$ cat config.mk
export PLATFORM = asap7
export DESIGN_NAME = crtc_timing_gen
export DESIGN_NICKNAME = d
export VERILOG_FILES = /design/src/rtl/crtc_timing_gen.sv
export SDC_FILE = /design/constraint.sdc
export NUM_CORES = 1
export LEC_CHECK = 0
export BUFFER_PORTS_ARGS = -buffer_cell BUFx4_ASAP7_75t_R
export CORE_MARGIN = 1.2
export CORE_UTILIZATION = 50
export CORNER = WC
export CTS_BUF_LIST = BUFx4_ASAP7_75t_R BUFx8_ASAP7_75t_R BUFx16f_ASAP7_75t_R
export DETAILED_ROUTE_END_ITERATION = 7
export PLACE_DENSITY_LB_ADDON = 0.15
export RECOVER_POWER = 50
export SKIP_CTS_REPAIR_TIMING = 1
export SLEW_MARGIN = 40
export SYNTH_ARGS = -nofsm -noshare
export SYNTH_HDL_FRONTEND = slang
export SYNTH_SLANG_ARGS = --single-unit
$ cat constraint.sdc
# times in ps, capacitances in fF
create_clock -name cclk_i -period 920 [get_ports cclk_i]
set_input_delay 92 -clock cclk_i [delete_from_list [all_inputs] [get_ports cclk_i]]
set_output_delay 92 -clock cclk_i [all_outputs]
set_load 0.5 [all_outputs]
$ cat src/rtl/crtc_timing_gen.sv
// 6845-style CRTC timing generator: character/row/scanline counters, syncs,
// display enable, memory/row address and a blinking hardware cursor.
module crtc_timing_gen #(
    parameter int unsigned H_WIDTH    = 8,
    parameter int unsigned V_WIDTH    = 7,
    parameter int unsigned RA_WIDTH   = 5,
    parameter int unsigned MA_WIDTH   = 14,
    parameter int unsigned SYNC_WIDTH = 4
) (
    input  logic                  cclk_i,
    input  logic                  reset_n_i,
    input  logic [MA_WIDTH-1:0]   screen_addr_i,
    input  logic [H_WIDTH-1:0]    h_char_total_i,
    input  logic [H_WIDTH-1:0]    h_char_displayed_i,
    input  logic [H_WIDTH-1:0]    h_sync_start_i,
    input  logic [SYNC_WIDTH-1:0] h_sync_width_i,
    input  logic [RA_WIDTH-1:0]   v_char_pixel_size_i,
    input  logic [V_WIDTH-1:0]    v_char_total_i,
    input  logic [V_WIDTH-1:0]    v_char_displayed_i,
    input  logic [V_WIDTH-1:0]    v_sync_start_i,
    input  logic [SYNC_WIDTH-1:0] v_sync_width_i,
    input  logic [RA_WIDTH-1:0]   v_adjust_i,
    input  logic [MA_WIDTH-1:0]   cursor_addr_i,
    input  logic [RA_WIDTH-1:0]   cursor_start_i,
    input  logic [RA_WIDTH-1:0]   cursor_end_i,
    input  logic [1:0]            cursor_mode_i,
    output logic                  display_enable_o,
    output logic                  h_sync_o,
    output logic                  v_sync_o,
    output logic [MA_WIDTH-1:0]   ma_o,
    output logic [RA_WIDTH-1:0]   ra_o,
    output logic                  cursor_o,
    output logic                  frame_start_o
);

    localparam int unsigned HW1  = H_WIDTH + 1;
    localparam int unsigned RAW1 = RA_WIDTH + 1;
    localparam int unsigned FC_W = 5;

    logic [H_WIDTH-1:0]    h_count,   h_count_nxt;
    logic [RA_WIDTH-1:0]   ra,        ra_nxt;
    logic [V_WIDTH-1:0]    row,       row_nxt;
    logic                  adj,       adj_nxt;
    logic [MA_WIDTH-1:0]   row_start, row_start_nxt;
    logic [SYNC_WIDTH-1:0] vs_count,  vs_count_nxt;
    logic [FC_W-1:0]       frame_cnt, frame_cnt_nxt;

    logic line_end;
    logic ra_last;
    logic frame_end;
    logic vs_load;

    // Next-state: horizontal wrap, scanline/row/adjust sequencing, frame end
    always_comb begin
        h_count_nxt   = h_count + H_WIDTH'(1);
        ra_nxt        = ra;
        row_nxt       = row;
        adj_nxt       = adj;
        row_start_nxt = row_start;
        frame_cnt_nxt = frame_cnt;
        vs_count_nxt  = vs_count;
        frame_end     = 1'b0;

        line_end = (h_count >= h_char_total_i);
        // ra + 1 >= v_adjust avoids the underflow of v_adjust - 1 if it is reprogrammed to 0
        ra_last  = adj ? (({1'b0, ra} + RAW1'(1)) >= {1'b0, v_adjust_i})
                       : (ra >= v_char_pixel_size_i);

        if (line_end) begin
            h_count_nxt = '0;
            if (ra_last) begin
                ra_nxt = '0;
                if (adj) begin
                    frame_end = 1'b1;
                end else begin
                    row_start_nxt = row_start + MA_WIDTH'(h_char_displayed_i);
                    if (row >= v_char_total_i) begin
                        if (v_adjust_i == '0) frame_end = 1'b1;
                        else                  adj_nxt   = 1'b1;
                    end else begin
                        row_nxt = row + V_WIDTH'(1);
                    end
                end
            end else begin
                ra_nxt = ra + RA_WIDTH'(1);
            end
        end

        if (frame_end) begin
            row_nxt       = '0;
            ra_nxt        = '0;
            adj_nxt       = 1'b0;
            row_start_nxt = screen_addr_i;
            frame_cnt_nxt = frame_cnt + FC_W'(1);
        end

        // Load on entry to the sync row so v_sync_o rises in the row's first cycle
        vs_load = (h_count_nxt == '0) && (ra_nxt == '0) &&
                  (row_nxt == v_sync_start_i) && !adj_nxt;
        if (vs_load)
            vs_count_nxt = v_sync_width_i;
        else if (line_end && (vs_count != '0))
            vs_count_nxt = vs_count - SYNC_WIDTH'(1);
    end

    always_ff @(posedge cclk_i or negedge reset_n_i) begin
        if (!reset_n_i) begin
            h_count   <= '0;
            ra        <= '0;
            row       <= '0;
            adj       <= 1'b0;
            row_start <= '0;
            vs_count  <= '0;
            frame_cnt <= '0;
        end else begin
            h_count   <= h_count_nxt;
            ra        <= ra_nxt;
            row       <= row_nxt;
            adj       <= adj_nxt;
            row_start <= row_start_nxt;
            vs_count  <= vs_count_nxt;
            frame_cnt <= frame_cnt_nxt;
        end
    end

    logic [HW1-1:0] hs_end;
    logic           blink_on;

    always_comb begin
        blink_on = 1'b0;
        case (cursor_mode_i)
            2'b00:   blink_on = 1'b1;
            2'b01:   blink_on = 1'b0;
            2'b10:   blink_on = !frame_cnt[3];
            default: blink_on = !frame_cnt[4];
        endcase
    end

    // Output decodes of the counter state
    assign hs_end           = {1'b0, h_sync_start_i} + HW1'(h_sync_width_i);
    assign ma_o             = row_start + MA_WIDTH'(h_count);
    assign ra_o             = ra;
    assign display_enable_o = reset_n_i && (h_count < h_char_displayed_i) &&
                              (row < v_char_displayed_i) && !adj;
    assign h_sync_o         = reset_n_i && (h_count >= h_sync_start_i) &&
                              ({1'b0, h_count} < hs_end);
    assign v_sync_o         = (vs_count != '0);
    assign cursor_o         = display_enable_o && (ma_o == cursor_addr_i) &&
                              (ra >= cursor_start_i) && (ra <= cursor_end_i) && blink_on;
    assign frame_start_o    = reset_n_i && (h_count == '0) && (ra == '0) &&
                              (row == '0) && !adj;

endmodule

==> run_results.csv, run 1 <==
group,metric,value,unit
outcome,status,"finished with violations",
outcome,violations,"setup timing",
yosys,post_synth_main_area_contributors,"DFFASRHQNx1 26%, XNOR2x2 8.1%, MAJx2 7.5%, AND3x1 4.0%, AO21x1 4.0%",
yosys,postSynth.asyncResetShare,1.000,
grt,grt_usage,0.09759,
yosys,synthCells,498,
drt,wirelength,1.561,mm
drt,drtPass1Iterations,4,
yosys,syn_area_per_cell,0.1305,um^2
finish,nFillCells,721,
yosys,ys_types,43,
power_and_ir_drop,total_power,0.3416,mW
setup_path,cp_slowest_stage_delay,117,ps
clock_tree,cts_tree,"done",
clock_tree,cts_buffers,5,
power_and_ir_drop,powerDensity,4095,nW/um^2
clock_tree,clockBufferDepth,2,
sta,finalHoldViolations,0,
clock_tree,path_clk_slew,47,ps
yosys,ys_warn_count,1,
sta,drv_slew,0,
clock_tree,cts.sinks,44,
drt,drt_first_iter_violations,149,
drt,dr_wl_m3,780,um
setup_path,worstSetupPathType,"flop to primary output",
floorplanning,rows,41,
job,drv_cap,0,
place,dpl_cell_area,81.63,um^2
grt,overflow,0,
setup_path,cp_slowest_cell,"FAx1",
finish,nNetsFinal,796,
power_and_ir_drop,p_leak,902.8,nW
grt,grt_pass1_vias,5127,
clock_tree,cts_htree_levels,2,
finish,final_common_cell,"BUFx4",
finish,area_delta_synth_final,28.30,%
sta,clock_skew,9.346,ps
drt,drc,0,
drt,wl_m2,540,um
sta,relSlewSlack,0.5289,
yosys,synthesis.area,65.01,um^2
sta,fmax,0.9521,GHz
drt,wl_per_cell,2.049,um
drt,viasPerCell,7.127,
drt,m4_length,157,um
yosys,netlist.area_leader.share,0.2566,
grt,grt_start_max_net_pins,48,
sta,post-route-period-util,1.142,
drt,drtAntennaViolNets,0,
place,gp_congestion,0.5819,
power_and_ir_drop,ir_drop,1.294,mV
setup_path,path_max_fanout,4,
sta,worstMarginPinSlew,150.8,ps
min_path,hp-class,"input pin to async pin",
floorplanning,core,125.5,um^2
drt,vias,5431,
floorplanning,die_area,190.5,um^2
clock_tree,cts-root-buf,"BUFx4",
place,pre_cts_slack,-40.19,ps
sta,whs,13.49,ps
finish,diodes,0,
floorplanning,initial_core_util,0.5179,
sta,rsz0062_at_grt,"true",
finish,final_cell_mix,"132 x BUFx4, 57 x INVx1, 44 x DFFASRHQNx1, 44 x TIEHIx1, 37 x MAJx2",
yosys,synth_flop_cell,"DFFASRHQNx1",
sta,setup_viol_count_final,1,
floorplanning,die_width,13.80,um
place,port_buffers,128,
yosys,yosysSeqAreaShare,0.2566,
clock_tree,clock_latency,90,ps
finish,fin_area,83.41,um^2
setup_path,arrival,958,ps
setup_path,path_cells,"NOR2x2 > FAx1 > INVx1 > FAx1 > MAJx2 > MAJx2 > MAJx2 > MAJx2 > FAx1 > XNOR2x2 > AND4x1 > AND5x1 > AND5x1 > AND4x1 > AND5x1 > BUFx4f",
setup_path,required,828,ps
finish,stdcell_count,762,
yosys,synth-seq-cells,44,
sta,finalWorstPathRequiredPeriod,1050,ps
yosys,netlist.top_cell.by_area,"DFFASRHQNx1",
floorplanning,die_h,13.80,um
place,placed_cells,744,
setup_path,crit_top_cell,"MAJx2",
finish,drive_gt1_frac,0.5044,
setup_path,worstSetupStartpointType,"flop",
floorplanning,pin_count,129,
sta,setup_ws,-130.3,ps
grt,grt_first_pass_wirelength,2.447,mm
setup_path,end_kind,"primary output",
place,dpl.hpwl,1.287,mm
-- flip-flops by register name, indices dropped and copies added (netlist names) --
name	flops
adj	1
frame_cnt	5
h_count	8
ra_o	5
row	7
row_start	14
vs_count	4
-- area by class of cell --
cell class                      count  area, um^2  share of cell area
Clock inverter                      3      0.5249            0.006293
Multi-Input combinational cell    368       43.55              0.5221
Tie cell                           44       1.925             0.02307
Inverter                           58       2.552             0.03059
Timing Repair Buffer              158       15.28              0.1832
Tap cell                           82       2.391             0.02867
Sequential cell                    44       16.68              0.2000
Clock buffer                        5      0.5103            0.006118
-- final timing paths --
kind                                   from             to  slack [ps]  cells past startpoint
setup / recovery               row_start[0]       cursor_o        -130                     16
hold / removal                    reset_n_i   frame_cnt[1]          13                      2
setup reg to reg               row_start[0]  row_start[11]         159                     16
hold reg to reg                row_start[2]   row_start[2]          83                      1
max in group asynchronous         reset_n_i    vs_count[2]         678                      4
min in group cclk_i        screen_addr_i[4]   row_start[4]          38                      3
-- cell usage after synthesis, types with 10 or more instances --
cell type,instances
AND2x2,21
AND3x1,30
AO21x1,30
AO22x1,14
AO32x1,10
BUFx2,19
DFFASRHQNx1,44
FAx1,12
INVx1,56
MAJx2,37
NAND2x1,23
NOR2x1,11
OA211x2,19
OA21x2,12
OR2x2,20
OR3x1,19
XNOR2x2,33
XOR2x2,16
-- per-layer routing --
| layer | GRT usage | up-vias | part of all wire |
|---|---|---|---|
| M1 | - | 2030 | - |
| M2 | 0.2147 | 2927 | 0.35 |
| M7 | 0 | - | 0 |
| M4 | 0.02668 | 79 | 0.10 |
| M5 | 0.03644 | 0 | 0.052 |
| M3 | 0.1994 | 395 | 0.50 |
| M6 | 0 | 0 | 0 |
-- stage by stage --
stage               TNS [ps]    util
floorplan             -32.73       -
global placement      -23.81  0.6503
detailed placement    -40.19  0.6503
CTS                   -146.6  0.6585
global route          -161.7  0.6645
finish                -130.3  0.6645
-- cell families (layout without fill, tap and decap cells) --
kind of cell,count (synthesis),after routing,synth area share
AO/OA/AOI/OAI,125,125,0.2265
XOR/XNOR,52,52,0.1290
adder cells (fa/ha/maj),49,49,0.1124
buffers and inverters,85,224,0.07378
flip-flops,44,44,0.2566
other,1,44,0.0006728
AND/OR/NAND/NOR,142,142,0.2012
-- where the power goes --
part | total, mW | switching (mW) | internal (mW)
Clock | 0.0269 | 0.0173 | 0.00954
Sequential | 0.0687 | 0.0147 | 0.0539
Combinational | 0.246 | 0.0978 | 0.147
-- worst max-delay path: cells and delay by family, from the launching register on --
kind | cells | cell delay (ps)
XOR/XNOR | 1 | 59
AND/OR/NAND/NOR | 6 | 279
flip-flops | 1 | 116
buffers and inverters | 2 | 54
adder cells (fa/ha/maj) | 7 | 362
Note: power is estimated with default switching activity, not from simulation.
==> run 2: changes to the inputs <==
--- a/config.mk
+++ b/config.mk
@@ -6,8 +6,10 @@
 export NUM_CORES = 1
 export LEC_CHECK = 0
 export BUFFER_PORTS_ARGS = -buffer_cell BUFx4_ASAP7_75t_R
+export CELL_PAD_IN_SITES_DETAIL_PLACEMENT = 0
+export CELL_PAD_IN_SITES_GLOBAL_PLACEMENT = 1
 export CORE_MARGIN = 1.2
-export CORE_UTILIZATION = 50
+export CORE_UTILIZATION = 46
 export CORNER = WC
 export CTS_BUF_LIST = BUFx4_ASAP7_75t_R BUFx8_ASAP7_75t_R BUFx16f_ASAP7_75t_R
 export DETAILED_ROUTE_END_ITERATION = 7
==> constraint.sdc (replaced) <==
# times in ps, capacitances in fF
create_clock -name cclk_i -period 1250 [get_ports cclk_i]
set_input_delay 125 -clock cclk_i [delete_from_list [all_inputs] [get_ports cclk_i]]
set_output_delay 125 -clock cclk_i [all_outputs]
set_load 0.5 [all_outputs]
==> run_results.csv, run 2 (same netlist as run 1, synthesis figures left out) <==
group,metric,value,unit
power_and_ir_drop,p_int,0.1507,mW
sta,fmax,0.8571,GHz
drt,drt_first_iter_violations,134,
sta,post-route-period-util,0.9334,
setup_path,path_max_fanout,5,
sta,worstMarginPinSlew,181.5,ps
clock_tree,cts.sinks,44,
sta,setup_tns,0,ps
power_and_ir_drop,p_sw_frac,0.3799,
finish,drive_gt1_frac,0.4910,
setup_path,rr_worst_depth,12,
grt,grt_usage,0.09113,
setup_path,path_cells,"NOR2x1 > FAx1 > INVx1 > FAx1 > MAJx2 > MAJx2 > MAJx2 > MAJx2 > FAx1 > XNOR2x2 > AND4x1 > AND5x1 > AND5x1 > AND4x1 > AND5x1 > BUFx4",
clock_tree,clockBufferDepth,2,
power_and_ir_drop,combPwrFrac,0.704,
place,port_buffers,128,
clock_tree,cts_buffers,5,
power_and_ir_drop,p_leak,883.7,nW
min_path,hp-class,"input pin to async pin",
sta,clock_skew,7.454,ps
grt,overflow,0,
finish,largest_reg_flops,14,
floorplanning,rows,43,
power_and_ir_drop,total_power,0.2444,mW
setup_path,r2r_end,"vs_count[0]",
sta,finalHoldViolations,0,
power_and_ir_drop,powerDensity,2976,nW/um^2
drt,drtAntennaViolNets,0,
place,gp_congestion,0.5775,
outcome,status,"complete, no violations",
floorplanning,pin_count,129,
setup_path,required,1125,ps
sta,setup_ws,83.21,ps
place,pre_cts_slack,178.4,ps
setup_path,arrival,1042,ps
floorplanning,die_area,204.1,um^2
power_and_ir_drop,seqPwrFrac,0.223,
grt,grt_first_pass_wirelength,2.456,mm
drt,wirelength,1.558,mm
clock_tree,clock_latency,85,ps
clock_tree,cts_tree,"done",
sta,whs,36.82,ps
clock_tree,path_clk_slew,42,ps
drt,wl_per_cell,2.072,um
setup_path,reg2reg_slack,399,ps
drt,drtPass1Iterations,2,
floorplanning,die_h,14.29,um
drt,viasPerCell,7.082,
setup_path,cp_slowest_stage_delay,132,ps
grt,grt_start_max_net_pins,48,
power_and_ir_drop,ir_drop,1.094,mV
job,drv_cap,0,
setup_path,end_kind,"primary output",
setup_path,r2r_start,"ra_o[2]",
sta,drv_slew,0,
setup_path,cp_slowest_cell,"FAx1",
clock_tree,cts_htree_levels,2,
finish,utilization,0.5981,
finish,nNetsFinal,782,
finish,final_common_cell,"BUFx4",
finish,reg_top3,"row_start: 14 flops, h_count: 8 flops, row: 7 flops",
setup_path,crit_buf_inv,2,
place,dpl.hpwl,1.262,mm
power_and_ir_drop,power_frac_clock,0.073,
setup_path,crit_start,"row_start[0]",
sta,relSlewSlack,0.4327,
drt,drc,0,
floorplanning,die_width,14.29,um
finish,final_cell_mix,"132 x BUFx4, 58 x INVx1, 44 x DFFASRHQNx1, 44 x TIEHIx1, 37 x MAJx2",
finish,diodes,0,
floorplanning,initial_core_util,0.4735,
sta,setup_viol_count_final,0,
floorplanning,core,137.3,um^2
finish,area_delta_synth_final,26.31,%
finish,top_register,"row_start",
power_and_ir_drop,switchingPower,0.09284,mW
setup_path,crit_top_cell,"MAJx2",
setup_path,crit_family,"adder cells",
sta,rsz0062_at_grt,"false",
finish,nFillCells,768,
setup_path,worstSetupPathType,"flop to primary output",
drt,vias,5326,
setup_path,worstSetupStartpointType,"flop",
grt,grt_pass1_vias,4980,
clock_tree,cts-root-buf,"BUFx4",
sta,finalWorstPathRequiredPeriod,1167,ps
run 2: worst max-delay path by stage:
| stage | to | slack [ps] | cells after the start |
|---|---|---|---|
| final | cursor_o | 83 | 16 |
| after global routing | cursor_o | 42 | 16 |
| after CTS | cursor_o | 79 | 16 |
| after detailed placement | cursor_o | 178 | 16 |
| after global placement | cursor_o | 193 | 16 |
| after floorplan | cursor_o | 228 | 16 |
run 2: through the flow:
step / cells / cell area [um^2]
2_1_floorplan: 541 / 66.89
3_3_place_gp: 736 / 80.82
3_5_place_dp: 736 / 80.82
4_1_cts: 744 / 81.55
5_1_grt: 752 / 82.11
6_report: 752 / 82.11
run 2: power groups by stage:
stage                     combinational, mW  sequential (mW)  clock, mW
after floorplan                       0.137           0.0489          0
after CTS                             0.169           0.0569     0.0182
after global routing                  0.179           0.0556     0.0193
after global placement                0.168           0.0575          0
final                                 0.172           0.0545     0.0179
after detailed placement              0.169           0.0578          0
run 2: per-layer routing:
layer	track usage	up-vias	wire length, um
M3	0.1797	336	754
M2	0.2072	2919	587
M4	0.02722	68	146
M6	0	0	0
M1	-	2003	-
M5	0.02940	0	69
M7	0	-	0
run 2: final cells by class:
type | instances | area (um^2) | area share
timing repair buffer | 144 | 14.24 | 0.1735
tie | 44 | 1.925 | 0.02344
inverter | 58 | 2.537 | 0.03089
clock inverter | 3 | 0.2187 | 0.002663
tap | 86 | 2.508 | 0.03054
sequential | 44 | 16.68 | 0.2031
clock buffer | 5 | 0.5103 | 0.006214
multi-input combinational | 368 | 43.49 | 0.5297
run 2: worst register-to-register path, delay by kind of cell, from the launching register on:
family / cells / stage delay (ps)
adders and majority gates: 1 / 58
DFF: 1 / 160
and+or+nand+nor: 3 / 158
AOI/OAI and AO/OA: 7 / 375
buffers and inverters: 1 / 71
==> run 3: changes to the inputs <==
--- a/config.mk
+++ b/config.mk
@@ -13,10 +13,9 @@
 export CORNER = WC
 export CTS_BUF_LIST = BUFx4_ASAP7_75t_R BUFx8_ASAP7_75t_R BUFx16f_ASAP7_75t_R
 export DETAILED_ROUTE_END_ITERATION = 7
-export PLACE_DENSITY_LB_ADDON = 0.15
+export PLACE_DENSITY_LB_ADDON = 0.3
 export RECOVER_POWER = 50
 export SKIP_CTS_REPAIR_TIMING = 1
-export SLEW_MARGIN = 40
 export SYNTH_ARGS = -nofsm -noshare
 export SYNTH_HDL_FRONTEND = slang
 export SYNTH_SLANG_ARGS = --single-unit
==> constraint.sdc (replaced) <==
# times in ps, capacitances in fF
create_clock -name cclk_i -period 1250 [get_ports cclk_i]
set_input_delay 125 -clock cclk_i [delete_from_list [all_inputs] [get_ports cclk_i]]
set_output_delay 125 -clock cclk_i [all_outputs]
set_load 10 [all_outputs]
==> run_results.csv, run 3 (same netlist as run 1, synthesis figures left out) <==
group,metric,value,unit
sta,worstMarginPinSlew,330.6,ps
setup_path,worstSetupStartpointType,"flop",
setup_path,required,1125,ps
drt,wirelength,1.632,mm
sta,rsz0062_at_grt,"false",
power_and_ir_drop,ir_drop,1.038,mV
clock_tree,cts_htree_levels,2,
finish,diodes,0,
finish,largest_reg_flops,14,
floorplanning,die_h,14.29,um
clock_tree,cts_tree,"done",
grt,grt_start_max_net_pins,48,
drt,drtPass1Iterations,4,
clock_tree,clockBufferDepth,2,
drt,wl_m2,584,um
sta,setup_ws,74.51,ps
clock_tree,clock_latency,86,ps
drt,wl_per_cell,2.208,um
drt,drc,0,
finish,top_register,"row_start",
finish,nNetsFinal,770,
power_and_ir_drop,powerDensity,3575,nW/um^2
setup_path,worstSetupPathType,"flop to primary output",
drt,vias,5340,
clock_tree,cts.sinks,44,
sta,post-route-period-util,0.9404,
drt,top_layer,"M5",
drt,drtAntennaViolNets,0,
floorplanning,initial_core_util,0.4735,
sta,clock_skew,6.537,ps
place,port_buffers,128,
finish,final_cell_mix,"129 x BUFx4, 57 x INVx1, 44 x DFFASRHQNx1, 44 x TIEHIx1, 37 x MAJx2",
setup_path,end_kind,"primary output",
sta,finalHoldViolations,0,
finish,area_delta_synth_final,25.01,%
sta,setup_tns,0,ps
drt,dr_wl_m3,797,um
drt,m4_length,168,um
min_path,hp-class,"input pin to flop",
finish,stdcell_count,739,
finish,final_common_cell,"BUFx4",
floorplanning,rows,43,
sta,fmax,0.8507,GHz
grt,overflow,0,
outcome,violations,"slew limit",
place,gp_congestion,0.6245,
floorplanning,die_area,204.1,um^2
floorplanning,pin_count,129,
power_and_ir_drop,p_leak,864.9,nW
floorplanning,core,137.3,um^2
place,dpl.hpwl,1.309,mm
clock_tree,cts_buffers,5,
grt,grt_first_pass_wirelength,2.592,mm
sta,finalWorstPathRequiredPeriod,1175,ps
sta,setup_viol_count_final,0,
finish,reg_top3,"row_start: 14 flops, h_count: 8 flops, row: 7 flops",
power_and_ir_drop,total_power,0.2905,mW
drt,viasPerCell,7.226,
sta,drv_slew,48,
setup_path,arrival,1050,ps
clock_tree,cts-root-buf,"BUFx4",
place,pre_cts_slack,174.5,ps
clock_tree,path_clk_slew,39,ps
floorplanning,die_width,14.29,um
sta,relSlewSlack,-0.03301,
place,placed_cells,732,
job,drv_cap,0,
grt,grt_pass1_vias,5043,
drt,drt_first_iter_violations,125,
grt,grt_usage,0.09739,
outcome,status,"finished with violations",
finish,drive_gt1_frac,0.4855,
setup_path,path_max_fanout,5,
run 3: critical path, stage by stage, from the launching register on:
cell and delay (ps):
DFFASRHQNx1 134, NOR2x2 29, FAx1 31, INVx1 31, FAx1 45, MAJx2 54, MAJx2 45, MAJx2 45
MAJx2 48, FAx1 136, XNOR2x2 56, AND4x1 41, AND5x1 54, AND5x1 56, AND4x1 50, AND5x2 54
BUFx4 52
run 3: worst paths after layout:
check,from,to,slack [ps],cells after the start
setup reg to reg,ra_o[2],vs_count[0],377,11
setup / recovery,row_start[0],cursor_o,75,16
max in group asynchronous,reset_n_i,row_start[1],1074,1
hold / removal,screen_addr_i[0],row_start[0],75,3
hold reg to reg,row_start[1],row_start[1],85,1
min in group asynchronous,reset_n_i,frame_cnt[4],101,1
run 3: cell type report:
type                       count  area [um^2]
multi-input combinational    368        43.73
inverter                      58        2.552
clock buffer                   6       0.6124
sequential                    44        16.68
tie                           44        1.925
clock inverter                 1      0.05832
fill                         787        56.03
timing repair buffer         132        13.21
tap                           86        2.508
run 3: per-layer routing:
metal / track usage / vias to the layer above
M1: - / 1978
M2: 0.2179 / 2880
M3: 0.1906 / 394
M4: 0.03331 / 88
M5: 0.03337 / 0
M6: 0 / 0
M7: 0 / -
run 3: metrics by stage:
stage	area [um^2]	util	hold WS, ps
finish	81.27	0.5919	75.49
global route	81.27	0.5919	69.82
CTS	81.43	0.5931	69.99
detailed placement	80.76	0.5882	84.80
global placement	80.76	0.5882	83.24
floorplan	67.21	-	80.67
run 3: power breakdown:
part,switching [mW],total [mW],internal (mW)
logic,0.108,0.212,0.104
clock network,0.0105,0.0175,0.00695
registers,0.0209,0.0609,0.0399
total,0.139,0.291,0.150
